File: config.mk
export PLATFORM = asap7
export DESIGN_NAME = dtc_tx_sched
export DESIGN_NICKNAME = d
export VERILOG_FILES = /design/src/rtl/dtc_tx_sched.sv
export SDC_FILE = /design/constraint.sdc
export NUM_CORES = 1
export LEC_CHECK = 0
export BUFFER_PORTS_ARGS = -buffer_cell BUFx4_ASAP7_75t_R
export CORE_MARGIN = 2
export CORE_UTILIZATION = 49
export CORNER = BC
export CTS_CLUSTER_DIAMETER = 15
export DETAILED_ROUTE_END_ITERATION = 6
export GPL_TIMING_DRIVEN = 0
export HOLD_SLACK_MARGIN = 5.0
export PLACE_DENSITY = 0.78
export SLEW_MARGIN = 20
export SYNTH_ARGS = -nofsm -noshare
export SYNTH_HDL_FRONTEND = slang
export SYNTH_SLANG_ARGS = --single-unit
File: constraint.sdc
# times in ps, capacitances in fF
create_clock -name dtc_clk -period 190 [get_ports dtc_clk]
set_input_delay 19 -clock dtc_clk [delete_from_list [all_inputs] [get_ports dtc_clk]]
set_output_delay 19 -clock dtc_clk [all_outputs]
set_load 0.5 [all_outputs]
File: src/rtl/dtc_tx_sched.sv
// dtc_tx_sched: front-end scheduler for the DTC transmitter.
// It holds one pending slot each for readout triggers, register-read replies and
// status requests. It grants one request at a time and pulses rdocmd/read/streq.
// It holds address/data/status stable for the whole frame.
module dtc_tx_sched #(
   parameter int unsigned MAX_CONSEC   = 4,
   parameter int unsigned RD_TIMEOUT   = 1023,
   parameter int unsigned START_TO     = 15,
   parameter logic [31:0] TIMEOUT_WORD = 32'hDEAD_DEAD
) (
   input  logic        dtc_clk,
   input  logic        rst_n,
   input  logic        trig,
   input  logic        rd_req,
   input  logic [31:0] rd_addr,
   input  logic        reg_vld,
   input  logic [31:0] reg_data,
   input  logic        st_req,
   input  logic [15:0] status_in,
   input  logic        tx_idle,
   output logic        rdocmd,
   output logic        read,
   output logic        streq,
   output logic [31:0] address,
   output logic [31:0] data,
   output logic        data_vld,
   output logic [15:0] status,
   output logic [7:0]  trig_drops,
   output logic [1:0]  err
);

   localparam int unsigned TMAX  = (RD_TIMEOUT > START_TO) ? RD_TIMEOUT : START_TO;
   localparam int unsigned CNT_W = $clog2(TMAX + 1);
   localparam int unsigned CON_W = $clog2(MAX_CONSEC + 1);

   typedef enum logic [2:0] {
      S_IDLE, S_ISSUE, S_WAIT_START, S_WAIT_DATA, S_WAIT_DONE
   } state_e;

   typedef enum logic [1:0] {G_NONE, G_TRIG, G_RD, G_ST} gnt_e;

   state_e             state_q, state_d;
   gnt_e               gnt_q, gnt_d, gnt_sel;
   logic               p_trig_q, p_trig_d;
   logic               p_rd_q, p_rd_d;
   logic               p_st_q, p_st_d;
   logic [31:0]        addr_cap_q, addr_cap_d;
   logic [CON_W-1:0]   consec_q, consec_d;
   logic [CNT_W-1:0]   cnt_q, cnt_d;
   logic [31:0]        address_q, address_d;
   logic [31:0]        data_q, data_d;
   logic               data_vld_q, data_vld_d;
   logic [15:0]        status_q, status_d;
   logic [7:0]         drops_q, drops_d;
   logic [1:0]         err_q, err_d;

   // Next-state logic: arbitration, frame sequencing, timeouts and pending-slot bookkeeping.
   always_comb begin
      // NOTE: every signal gets a default here first, so no path can leave one unassigned and infer a latch.
      state_d    = state_q;
      gnt_d      = gnt_q;
      gnt_sel    = G_NONE;
      addr_cap_d = addr_cap_q;
      consec_d   = consec_q;
      cnt_d      = '0;
      address_d  = address_q;
      data_d     = data_q;
      data_vld_d = data_vld_q;
      status_d   = status_q;
      drops_d    = drops_q;
      err_d      = err_q;

      case (state_q)
         S_IDLE: begin
            if (tx_idle) begin
               // Anti-starvation: after MAX_CONSEC readouts, a waiting read/status goes first.
               if ((consec_q == CON_W'(MAX_CONSEC)) && (p_rd_q || p_st_q))
                  gnt_sel = p_rd_q ? G_RD : G_ST;
               else if (p_trig_q)
                  gnt_sel = G_TRIG;
               else if (p_rd_q)
                  gnt_sel = G_RD;
               else if (p_st_q)
                  gnt_sel = G_ST;
            end
            if (gnt_sel != G_NONE) begin
               state_d = S_ISSUE;
               gnt_d   = gnt_sel;
            end
            case (gnt_sel)
               G_TRIG: if (consec_q != CON_W'(MAX_CONSEC)) consec_d = consec_q + CON_W'(1);
               G_RD: begin
                  address_d = addr_cap_q;
                  consec_d  = '0;
               end
               G_ST: begin
                  status_d = status_in;
                  consec_d = '0;
               end
               default: ;
            endcase
         end
         S_ISSUE: state_d = S_WAIT_START;
         S_WAIT_START: begin
            if (!tx_idle)
               state_d = (gnt_q == G_RD) ? S_WAIT_DATA : S_WAIT_DONE;
            else if (cnt_q == CNT_W'(START_TO - 1)) begin
               err_d[1] = 1'b1;
               state_d  = S_IDLE;
            end else
               cnt_d = cnt_q + CNT_W'(1);
         end
         S_WAIT_DATA: begin
            if (reg_vld) begin
               data_d     = reg_data;
               data_vld_d = 1'b1;
               state_d    = S_WAIT_DONE;
            end else if (cnt_q == CNT_W'(RD_TIMEOUT - 1)) begin
               data_d     = TIMEOUT_WORD;
               data_vld_d = 1'b1;
               err_d[0]   = 1'b1;
               state_d    = S_WAIT_DONE;
            end else
               cnt_d = cnt_q + CNT_W'(1);
         end
         S_WAIT_DONE: begin
            if (tx_idle) begin
               data_vld_d = 1'b0;
               state_d    = S_IDLE;
            end
         end
         default: state_d = S_IDLE;
      endcase

      // A slot is busy if it stays pending past this cycle. A pulse in the grant cycle re-arms the slot.
      p_trig_d = (p_trig_q && (gnt_sel != G_TRIG)) || trig;
      p_rd_d   = (p_rd_q && (gnt_sel != G_RD)) || rd_req;
      p_st_d   = (p_st_q && (gnt_sel != G_ST)) || st_req;

      if (trig && p_trig_q && (gnt_sel != G_TRIG) && (drops_q != 8'hFF))
         drops_d = drops_q + 8'd1;

      if (rd_req && !(p_rd_q && (gnt_sel != G_RD)))
         addr_cap_d = rd_addr;
   end

   // State register. Every flop resets asynchronously, so a mid-frame reset clears the outputs at once.
   always_ff @(posedge dtc_clk or negedge rst_n) begin
      if (!rst_n) begin
         state_q    <= S_IDLE;
         gnt_q      <= G_NONE;
         p_trig_q   <= 1'b0;
         p_rd_q     <= 1'b0;
         p_st_q     <= 1'b0;
         addr_cap_q <= '0;
         consec_q   <= '0;
         cnt_q      <= '0;
         address_q  <= '0;
         data_q     <= '0;
         data_vld_q <= 1'b0;
         status_q   <= '0;
         drops_q    <= '0;
         err_q      <= '0;
      end else begin
         // NOTE: non-blocking assignments so every flop samples pre-edge values regardless of statement order.
         state_q    <= state_d;
         gnt_q      <= gnt_d;
         p_trig_q   <= p_trig_d;
         p_rd_q     <= p_rd_d;
         p_st_q     <= p_st_d;
         addr_cap_q <= addr_cap_d;
         consec_q   <= consec_d;
         cnt_q      <= cnt_d;
         address_q  <= address_d;
         data_q     <= data_d;
         data_vld_q <= data_vld_d;
         status_q   <= status_d;
         drops_q    <= drops_d;
         err_q      <= err_d;
      end
   end

   // The command pulse for the granted type is decoded from the one-cycle ISSUE state.
   assign rdocmd     = (state_q == S_ISSUE) && (gnt_q == G_TRIG);
   assign read       = (state_q == S_ISSUE) && (gnt_q == G_RD);
   assign streq      = (state_q == S_ISSUE) && (gnt_q == G_ST);
   assign address    = address_q;
   assign data       = data_q;
   assign data_vld   = data_vld_q;
   assign status     = status_q;
   assign trig_drops = drops_q;
   assign err        = err_q;

endmodule

==> results.md, run 1 <==
- The run finished, with violations left.
- The checks that failed: negative setup slack.
- The max-cap violation count is 0.
- The number of warnings printed during yosys synthesis is 1.
- The count of nets left with antenna violations once routing finished came out at 0.
- The maximum root-to-sink buffer count is 2.
- In the routed layout, each cell is associated on average with a via count of 6.16.
- The endpoint class of the critical path is a flop.
- The average wire per standard cell is 2.04 um.
- The clock tree from TritonCTS is built.
- The overall via count from detail_route is 8,535.
- Summed over all cells, the static leakage comes to 0.0897 uW.
- From synthesis to final layout, the design area changed by 63.3%.
- The overall die area is 322 sq um.
- The post-synthesis cell area is 95.4 sq um.
- The detailed placer's ending HPWL is 1600 um.
- The count of endpoints failing setup in the final report is 125.
- CTS saw 144 sinks.
- For this design the top-level I/O count stands at 181.
- The latest clock arrival within the worst-skew pair is 65 ps.
- In this run the clock root is driven by a BUFx4.
- The arrival time of the worst setup path is 252 ps.
- The worst hold-check slack is 5.98 ps.
- The highest ir drop seen on vdd is 11.4 mV.
- STA puts the critical path data required time at 236 ps.
- The maximum clock frequency is 4850 MHz.
- Summed over all layers, the routed wires come to 2820 um.
- The number of hold violations in the final report is 0.
- The analysis attributes to net switching a power of 1790 uW.
- The largest net degree at the start of global routing is 145.
- The sequential cell fraction of total power is 37.8%.
- The number of global-route vias before repair is 8,101.
- In this run the tightest slew margin relative to its limit is 42.7%.
- In the routed design, unresolved DRC markers number 0.
- After floorplanning, the core was sized to cover 191 sq um.
- The slew of the pin with the lowest slew margin is 183 ps.
- After global routing the overflow that remains totals 0.
- The share of synthesized area occupied by flip-flops and latches is 57.2%.
- The number of antenna diodes in the final layout is 0.
- The detailed router finished its first iteration with 152 violations.
- The congestion estimate from routability-driven global placement came to 0.558.
- The all-layer global routing usage is 9.97%.
- The setup path with the least slack is of type reg -> reg.
- The worst setup path is launched from a flop.
- The finished cells cover 156 sq um.
- The clock input transition at the sequential cells of the worst setup and hold paths is 12 ps.
- The worst-case setup margin in the final layout is -16.0 ps.
- The final clock skew is 7.85 ps.
- The share of power burned in the clock network is 19.3%.
- The cell count after synthesis is 621.
- The die boundary width is 18.0 um.
- The final worst-path cycle share is 108%.
- The vertical die dimension is 18.0 um.
- The minimum clock period is 206 ps.
- The CTS H-tree depth is 4.
- The count of input and output buffers is 179.
- The kind of path behind the tightest hold check is in -> reg.
- Row generation in the floorplan step produced 51 rows.
- The total power divided by cell area is 36,300 nW/um^2.
- The first-pass GRT wire length is 4160 um.
- Of the total power, the share spent switching nets is 31.6%.
- The layout has 766 filler cells.
- The pre-antenna-repair detailed-routing pass consisted of 4 iterations.
- In this run the cell area measured after placement is 123 sq um.
- Setup repair after global routing could not meet its margin everywhere.
- The flip-flop and latch count after synthesis is 144.
- The count of cell types in the netlist is 32.
- For this run, the post-layout net count is 1,358.
- TritonCTS created 17 clock buffers.
- Of all nets on the critical path, the largest fanout is 8.
- Averaged over all synthesized cells, the footprint is 0.154 sq um.
- The initial core utilization is 49.9%.
- The cell-internal power is 3870 uW.
- The count of pins over their slew limit is 0.
- Per report_power, the combinational group accounts for 42.9% of the total.
- The fraction of final layout cells with drive strength greater than 1 is 49.3%.
## placed cells by master, fill, tap and decap left out, types with 8 or more instances in the layout
cell type,n
BUFx4,177
INVx1,129
BUFx2,270
AOI21x1,34
TIEHIx1,144
OA21x2,34
AOI22x1,22
BUFx3,36
DFFASRHQNx1,144
OAI21x1,10
NOR2x1,8
NAND2x1,45
BUFx10,16
AND3x1,14
OR3x1,10
BUFx12f,12
BUFx6f,23
AO32x1,12
AO21x1,59
NOR2x2,11
## sequential cells by signal (all words and copies together) (netlist names), 2 cells and up
signal	cells
cnt_q	10
err	2
state_q	3
trig_drops	8
consec_q	3
data	32
gnt_q	2
address	32
status	16
addr_cap_q	32
## critical path, stage by stage (launching register included)
cell	delay (ps)
DFFASRHQNx1	43
BUFx6f	16
AND4x2	29
BUFx6f	15
AND3x2	24
BUFx6f	20
BUFx6f	18
OA21x2	15
## per-stage QoR
stage	util (%)	setup slack, ps	power [uW]	std cells	TNS (ps)
6_report	81.5	-16.0	5660	1385	-1386
5_1_grt	81.5	-19.0	5830	1385	-1714
4_1_cts	78.7	-12.7	5550	1338	-707
3_5_place_dp	64.4	-16.6	4210	1045	-1393
3_3_place_gp	64.4	-16.3	4180	1045	-1303
2_1_floorplan	-	-9.45	3400	764	-68.9
## final cells by class
| type | instances | area [sq um] | area share [%] |
|---|---|---|---|
| inverter | 131 | 5.80 | 3.73 |
| buffer | 32 | 4.72 | 3.03 |
| tie | 144 | 6.30 | 4.04 |
| timing repair buffer | 490 | 43.6 | 28.0 |
| tap | 102 | 2.97 | 1.91 |
| clock buffer | 20 | 3.89 | 2.50 |
| multi-input combinational | 311 | 32.9 | 21.1 |
| clock inverter | 11 | 0.948 | 0.609 |
| sequential | 144 | 54.6 | 35.1 |
## logic make-up (layout without fill, tap and decap cells)
family                    after synthesis  in the layout  share of synthesized area, %
buffers and inverters                 166            684                          9.28
xor gates and xnor gates                7              7                          1.25
DFF                                   144            144                          57.2
other                                   1            144                        0.0459
AOI/OAI and AO/OA                     174            175                          19.8
and+or+nand+nor                       129            129                          12.4
## synthesized netlist by cell type
cell / count / area [sq um]
OR3x4: 1 / 0.131
OR4x1: 6 / 0.612
OAI21x1: 10 / 1.17
BUFx3: 10 / 0.875
NOR3x1: 1 / 0.160
OR3x1: 10 / 0.875
XOR2x2: 2 / 0.321
BUFx6f: 4 / 0.583
OR5x1: 2 / 0.233
OA21x2: 34 / 3.47
AOI22x1: 22 / 3.21
AND3x1: 17 / 1.49
OR3x2: 2 / 0.204
INVx1: 131 / 5.73
AOI211x1: 1 / 0.175
NAND3x1: 1 / 0.160
BUFx2: 18 / 1.31
OA31x2: 1 / 0.219
AND4x1: 4 / 0.408
AOI21x1: 34 / 3.97
XNOR2x1: 5 / 0.875
OR4x2: 1 / 0.117
AO32x1: 12 / 1.40
BUFx4f: 3 / 0.350
AO21x1: 60 / 5.25
DFFASRHQNx1: 144 / 54.6
AND4x2: 4 / 0.467
NOR2x1: 19 / 1.66
AND2x2: 9 / 0.787
TIEHIx1: 1 / 0.0437
NAND2x1: 45 / 3.94
OR2x2: 7 / 0.612
## metal layers
layer | routed length [um] | GRT usage [%] | vias to the layer above
M3 | 1550 | 22.1 | 617
M2 | 832 | 18.8 | 4613
M6 | 0 | 0 | 0
M1 | - | - | 3146
M5 | 156 | 3.50 | 0
M7 | 0 | 0 | -
M4 | 286 | 3.91 | 159
## power by group through the flow
stage                     Clock (uW)  Sequential (uW)  Combinational (uW)
final                           1090             2140                2430
after global routing            1130             2170                2530
after CTS                       1090             2130                2330
after detailed placement           0             2170                2040
after global placement             0             2170                2020
after floorplan                    0             2130                1260
## path summary, 6_finish.rpt
kind                                      endpoint  slack (ps)                   start  cells after the start
max                        address[22]$_DFFE_PN0P_         -16  state_q[0]$_DFFE_PN0P_                      7
min                          status[0]$_DFFE_PN0P_           6            status_in[0]                      5
max reg2reg                address[22]$_DFFE_PN0P_         -16  state_q[0]$_DFFE_PN0P_                      7
min reg2reg                     err[0]$_DFFE_PN0P_          38      err[0]$_DFFE_PN0P_                      1
max in group asynchronous    status[9]$_DFFE_PN0P_         101                   rst_n                      5
min in group asynchronous     data[16]$_DFFE_PN0P_          10                   rst_n                      5
## repair_timing
item                                    in CTS  in global routing
gates cloned                                10                  2
hold buffers                               224                 38
setup buffers                               31                  6
endpoints found under the setup margin     128                137
gates resized for setup                     72                 25
endpoints found under the hold margin       88                 80
pin swaps                                   18                 10
Power figures use the tool's default switching activity.
==> inputs of run 2 (changes only) <==
--- a/config.mk
+++ b/config.mk
@@ -6,14 +6,13 @@
 export NUM_CORES = 1
 export LEC_CHECK = 0
 export BUFFER_PORTS_ARGS = -buffer_cell BUFx4_ASAP7_75t_R
-export CORE_MARGIN = 2
-export CORE_UTILIZATION = 49
+export CORE_MARGIN = 1
+export CORE_UTILIZATION = 35
 export CORNER = BC
 export CTS_CLUSTER_DIAMETER = 15
 export DETAILED_ROUTE_END_ITERATION = 6
 export GPL_TIMING_DRIVEN = 0
 export HOLD_SLACK_MARGIN = 5.0
-export PLACE_DENSITY = 0.78
 export SLEW_MARGIN = 20
 export SYNTH_ARGS = -nofsm -noshare
 export SYNTH_HDL_FRONTEND = slang
==> run 2 against run 1 <==
The flow still finishes with violations (negative setup slack). First-iteration DRC count shrank 33%. Clock-buffer cell count grew 2. Critical path depth shrank 1. Maximum frequency shrank 0.50%. Sequential share of layout area shrank 0.78 points. Non-clock buffer count grew 18. Cell count grew 2.6%. Hold slack lost 0.66 ps. Global-route usage shrank 1.6 points.
==> results.md, run 2 (synthesis gave the netlist of run 1 again) <==
- Traced cell by cell, the critical path runs through AND4x2, OA31x2, OR3x1, BUFx6f, OR4x1, XNOR2x1.
- The count of pins over their slew limit is 0.
- The die is 18.5 um wide.
- The checks that failed: negative setup slack.
- The die covers 343 sq um.
- The number of fill cells in the layout is 1,341.
- TritonCTS built the clock tree.
- Setup violations remaining at the end of the flow were counted as 125.
- The leakage power total is 0.0932 uW.
- The longest clock path from root to sink contains 2 buffers.
- At the end of routability-driven placement, the weighted congestion stood at 0.526.
- Setup repair after global routing could not meet its margin everywhere.
- The CTS H-tree depth is 4.
- The area of the core is 267 sq um.
- The total negative setup slack is -741 ps.
- The count of input and output buffers is 179.
- The beginning of the worst register-to-register path is state_q[1]$_DFFE_PN0P_.
- The number of nets with antenna violations after detailed routing is 0.
- The count of TritonRoute iterations in the first routing pass is 4.
- The synthesis-to-layout area growth is 67.0%.
- The highest ir drop seen on vdd is 14.9 mV.
- Clock tree synthesis inserted a total of 17 buffers.
- The number of rows in the core area is 60.
- The clock reaches the later pin of the worst-skew pair after 63 ps.
- The number of global-route vias before repair came to 7,748.
- The endpoint class of the critical path is a flop.
- The wire length reported by the detailed router is 2410 um.
- The minimum clock period is 207 ps.
- Once detailed placement completed, the half-perimeter wirelength came to 1510 um.
- Entering global routing, the biggest net connects 62 pins.
- After detailed placement, the total cell area comes to 124 sq um.
- In this run the tightest slew margin relative to its limit is 46.1%.
- The max-cap violation count is 0.
- In this run the vertical extent of the chip is 18.5 um.
- For this run, global-route usage on M4 was measured as 2.49%.
- The worst-case reg-to-reg path depth is 6.
- The root buffer cell chosen for the clock tree is BUFx4.
- The I/O pin total is 181.
- For this configuration, the core starts out at a cell density of 35.7%.
- The residual DRC count is 0.
- The final worst-path cycle share is 109%.
- The slew of the pin with the lowest slew margin is 173 ps.
- The number of hold violations in the final report is 0.
- The run finished, with violations left.
- The final clock skew is 4.61 ps.
- The min-delay analysis places its worst path in the category in -> async.
- The remaining global-route overflow is 0.
- Timing would allow up to 4830 MHz.
- The M2 usage in global routing is 17.8%.
- The required time at the endpoint of the critical path is 236 ps.
- Together, buffers and inverters on the worst path number 1.
- The worst-case setup margin in the final layout is -17.1 ps.
- The endpoint identified for the worst register-to-register timing path is trig_drops[2]$_DFFE_PN0P_.
- The gate family responsible for the most delay along the worst path is simple AND/OR/NAND/NOR gates.
- In the global route stage, overall resource usage came out at 8.42%.
- In the layout the commonest cells are BUFx2, BUFx4, DFFASRHQNx1, TIEHIx1, INVx1.
- The number of diodes added for antenna fixing is 0.
- The worst setup path is launched from a flop.
- The first global-routing pass estimated 3740 um of wire.
- Counting every sink on the clock net gives 144.
- STA puts the critical path data arrival time at 253 ps.
- The total power divided by cell area is 36,500 nW/um^2.
- Leaving out fill and tap cells, the most frequent cell in the layout is BUFx2.
- In the final layout, the share of cells above drive strength 1 is 50.2%.
- In this run the worst path has a maximum fanout of 9.
- For this run, global-route usage on M3 was measured as 17.4%.
- In this run, the number of DRC markers left after iteration 0 of detailed routing was 102.
- After clock tree synthesis, the clock-pin slew on the worst setup and hold paths is 15 ps.
- The routed layout has 8,190 vias.
- The critical path in this run is classified as reg -> reg.
- The cell type of the slowest stage on the worst timing path is DFFASRHQNx1.
- The largest incremental delay on the critical path is 57 ps.
- The most heavily used metal layer in global routing is M2.
- The flop-to-flop setup slack is -17 ps.
- The post-detailed-route via-to-cell ratio is 5.76.
- After routing the design area is 159 sq um.
- After detailed routing, the average wire length per cell comes to 1.70 um.
- In the final design database the tool counted 1,375 nets.
[run 2: cell types whose count changed in the layout (fill, tap and decap cells not counted), moves of 3 or more]
| cell | delta |
|---|---|
| BUFx3 | +4 |
| BUFx6f | +13 |
| BUFx8 | -3 |
| INVx3 | -5 |
| INVx4 | +4 |
| NAND2x1 | -10 |
| NAND2x2 | +10 |
| NOR2x1 | +5 |
| NOR2x2 | -5 |
[run 2: worst max-delay path by stage]
stage                                 from                          to  slack (ps)  depth (start not counted)
global placement        p_trig_q$_DFF_PN0_  addr_cap_q[25]$_DFFE_PN0P_         -18                          7
floorplan               cnt_q[1]$_DFF_PN0_          cnt_q[9]$_DFF_PN0_          -9                          6
detailed placement      p_trig_q$_DFF_PN0_  addr_cap_q[29]$_DFFE_PN0P_         -18                          7
CTS                 state_q[0]$_DFFE_PN0P_                        read         -21                          5
finish              state_q[1]$_DFFE_PN0P_   trig_drops[2]$_DFFE_PN0P_         -17                          6
global route        state_q[1]$_DFFE_PN0P_   trig_drops[2]$_DFFE_PN0P_         -24                          6
[run 2: worst register-to-register path: cells and delay by family, from the launching register on]
kind            cells  stage delay, ps
simple gates        3              82
flops               1              57
compound gates      1              27
xor+xnor            1              10
buf+inv             1              16
[run 2: cell type report]
cell class / count / area (sq um) / area share [%]
tie cells: 144 / 6.30 / 3.95
clock buffers: 22 / 4.05 / 2.55
flip-flops and latches: 144 / 54.6 / 34.3
well taps: 120 / 3.50 / 2.20
inverters: 131 / 5.82 / 3.65
multi-input cells: 310 / 33.2 / 20.8
repair buffers: 506 / 45.8 / 28.8
plain buffers: 34 / 5.09 / 3.20
clock inverters: 10 / 0.919 / 0.577
[run 2: per-layer routing]
layer,vias up,wire [um]
M1,3180,-
M2,4459,861
M3,413,1220
M4,138,191
M5,0,137
M6,0,0
M7,-,0
[run 2: metrics by stage]
step / setup slack, ps / util (%) / std cells / hold WS (ps) / power [uW]
final: -17.1 / 59.7 / 1421 / 5.33 / 5810
after global routing: -23.7 / 59.7 / 1421 / 4.68 / 6010
after CTS: -20.9 / 57.6 / 1368 / -3.70 / 5670
after detailed placement: -17.7 / 46.6 / 1065 / 34.6 / 4200
after global placement: -17.5 / 46.3 / 1063 / 36.3 / 4180
after floorplan: -9.45 / - / 764 / 2.10 / 3400
[run 2: power by group]
part | leakage, uW | internal [uW] | switching (uW)
clock network | 0.00450 | 620 | 491
logic | 0.0716 | 1580 | 965
registers | 0.0171 | 1810 | 342
total | 0.0932 | 4010 | 1800
[run 2: timing repair]
action                                  4_1_cts  5_1_grt
hold endpoints to repair                    131       32
setup buffers                                28       21
pin swaps                                    52       14
hold buffers                                229       32
gates cloned                                 15        0
endpoints found under the setup margin      128      137
gates resized for setup                      94       32
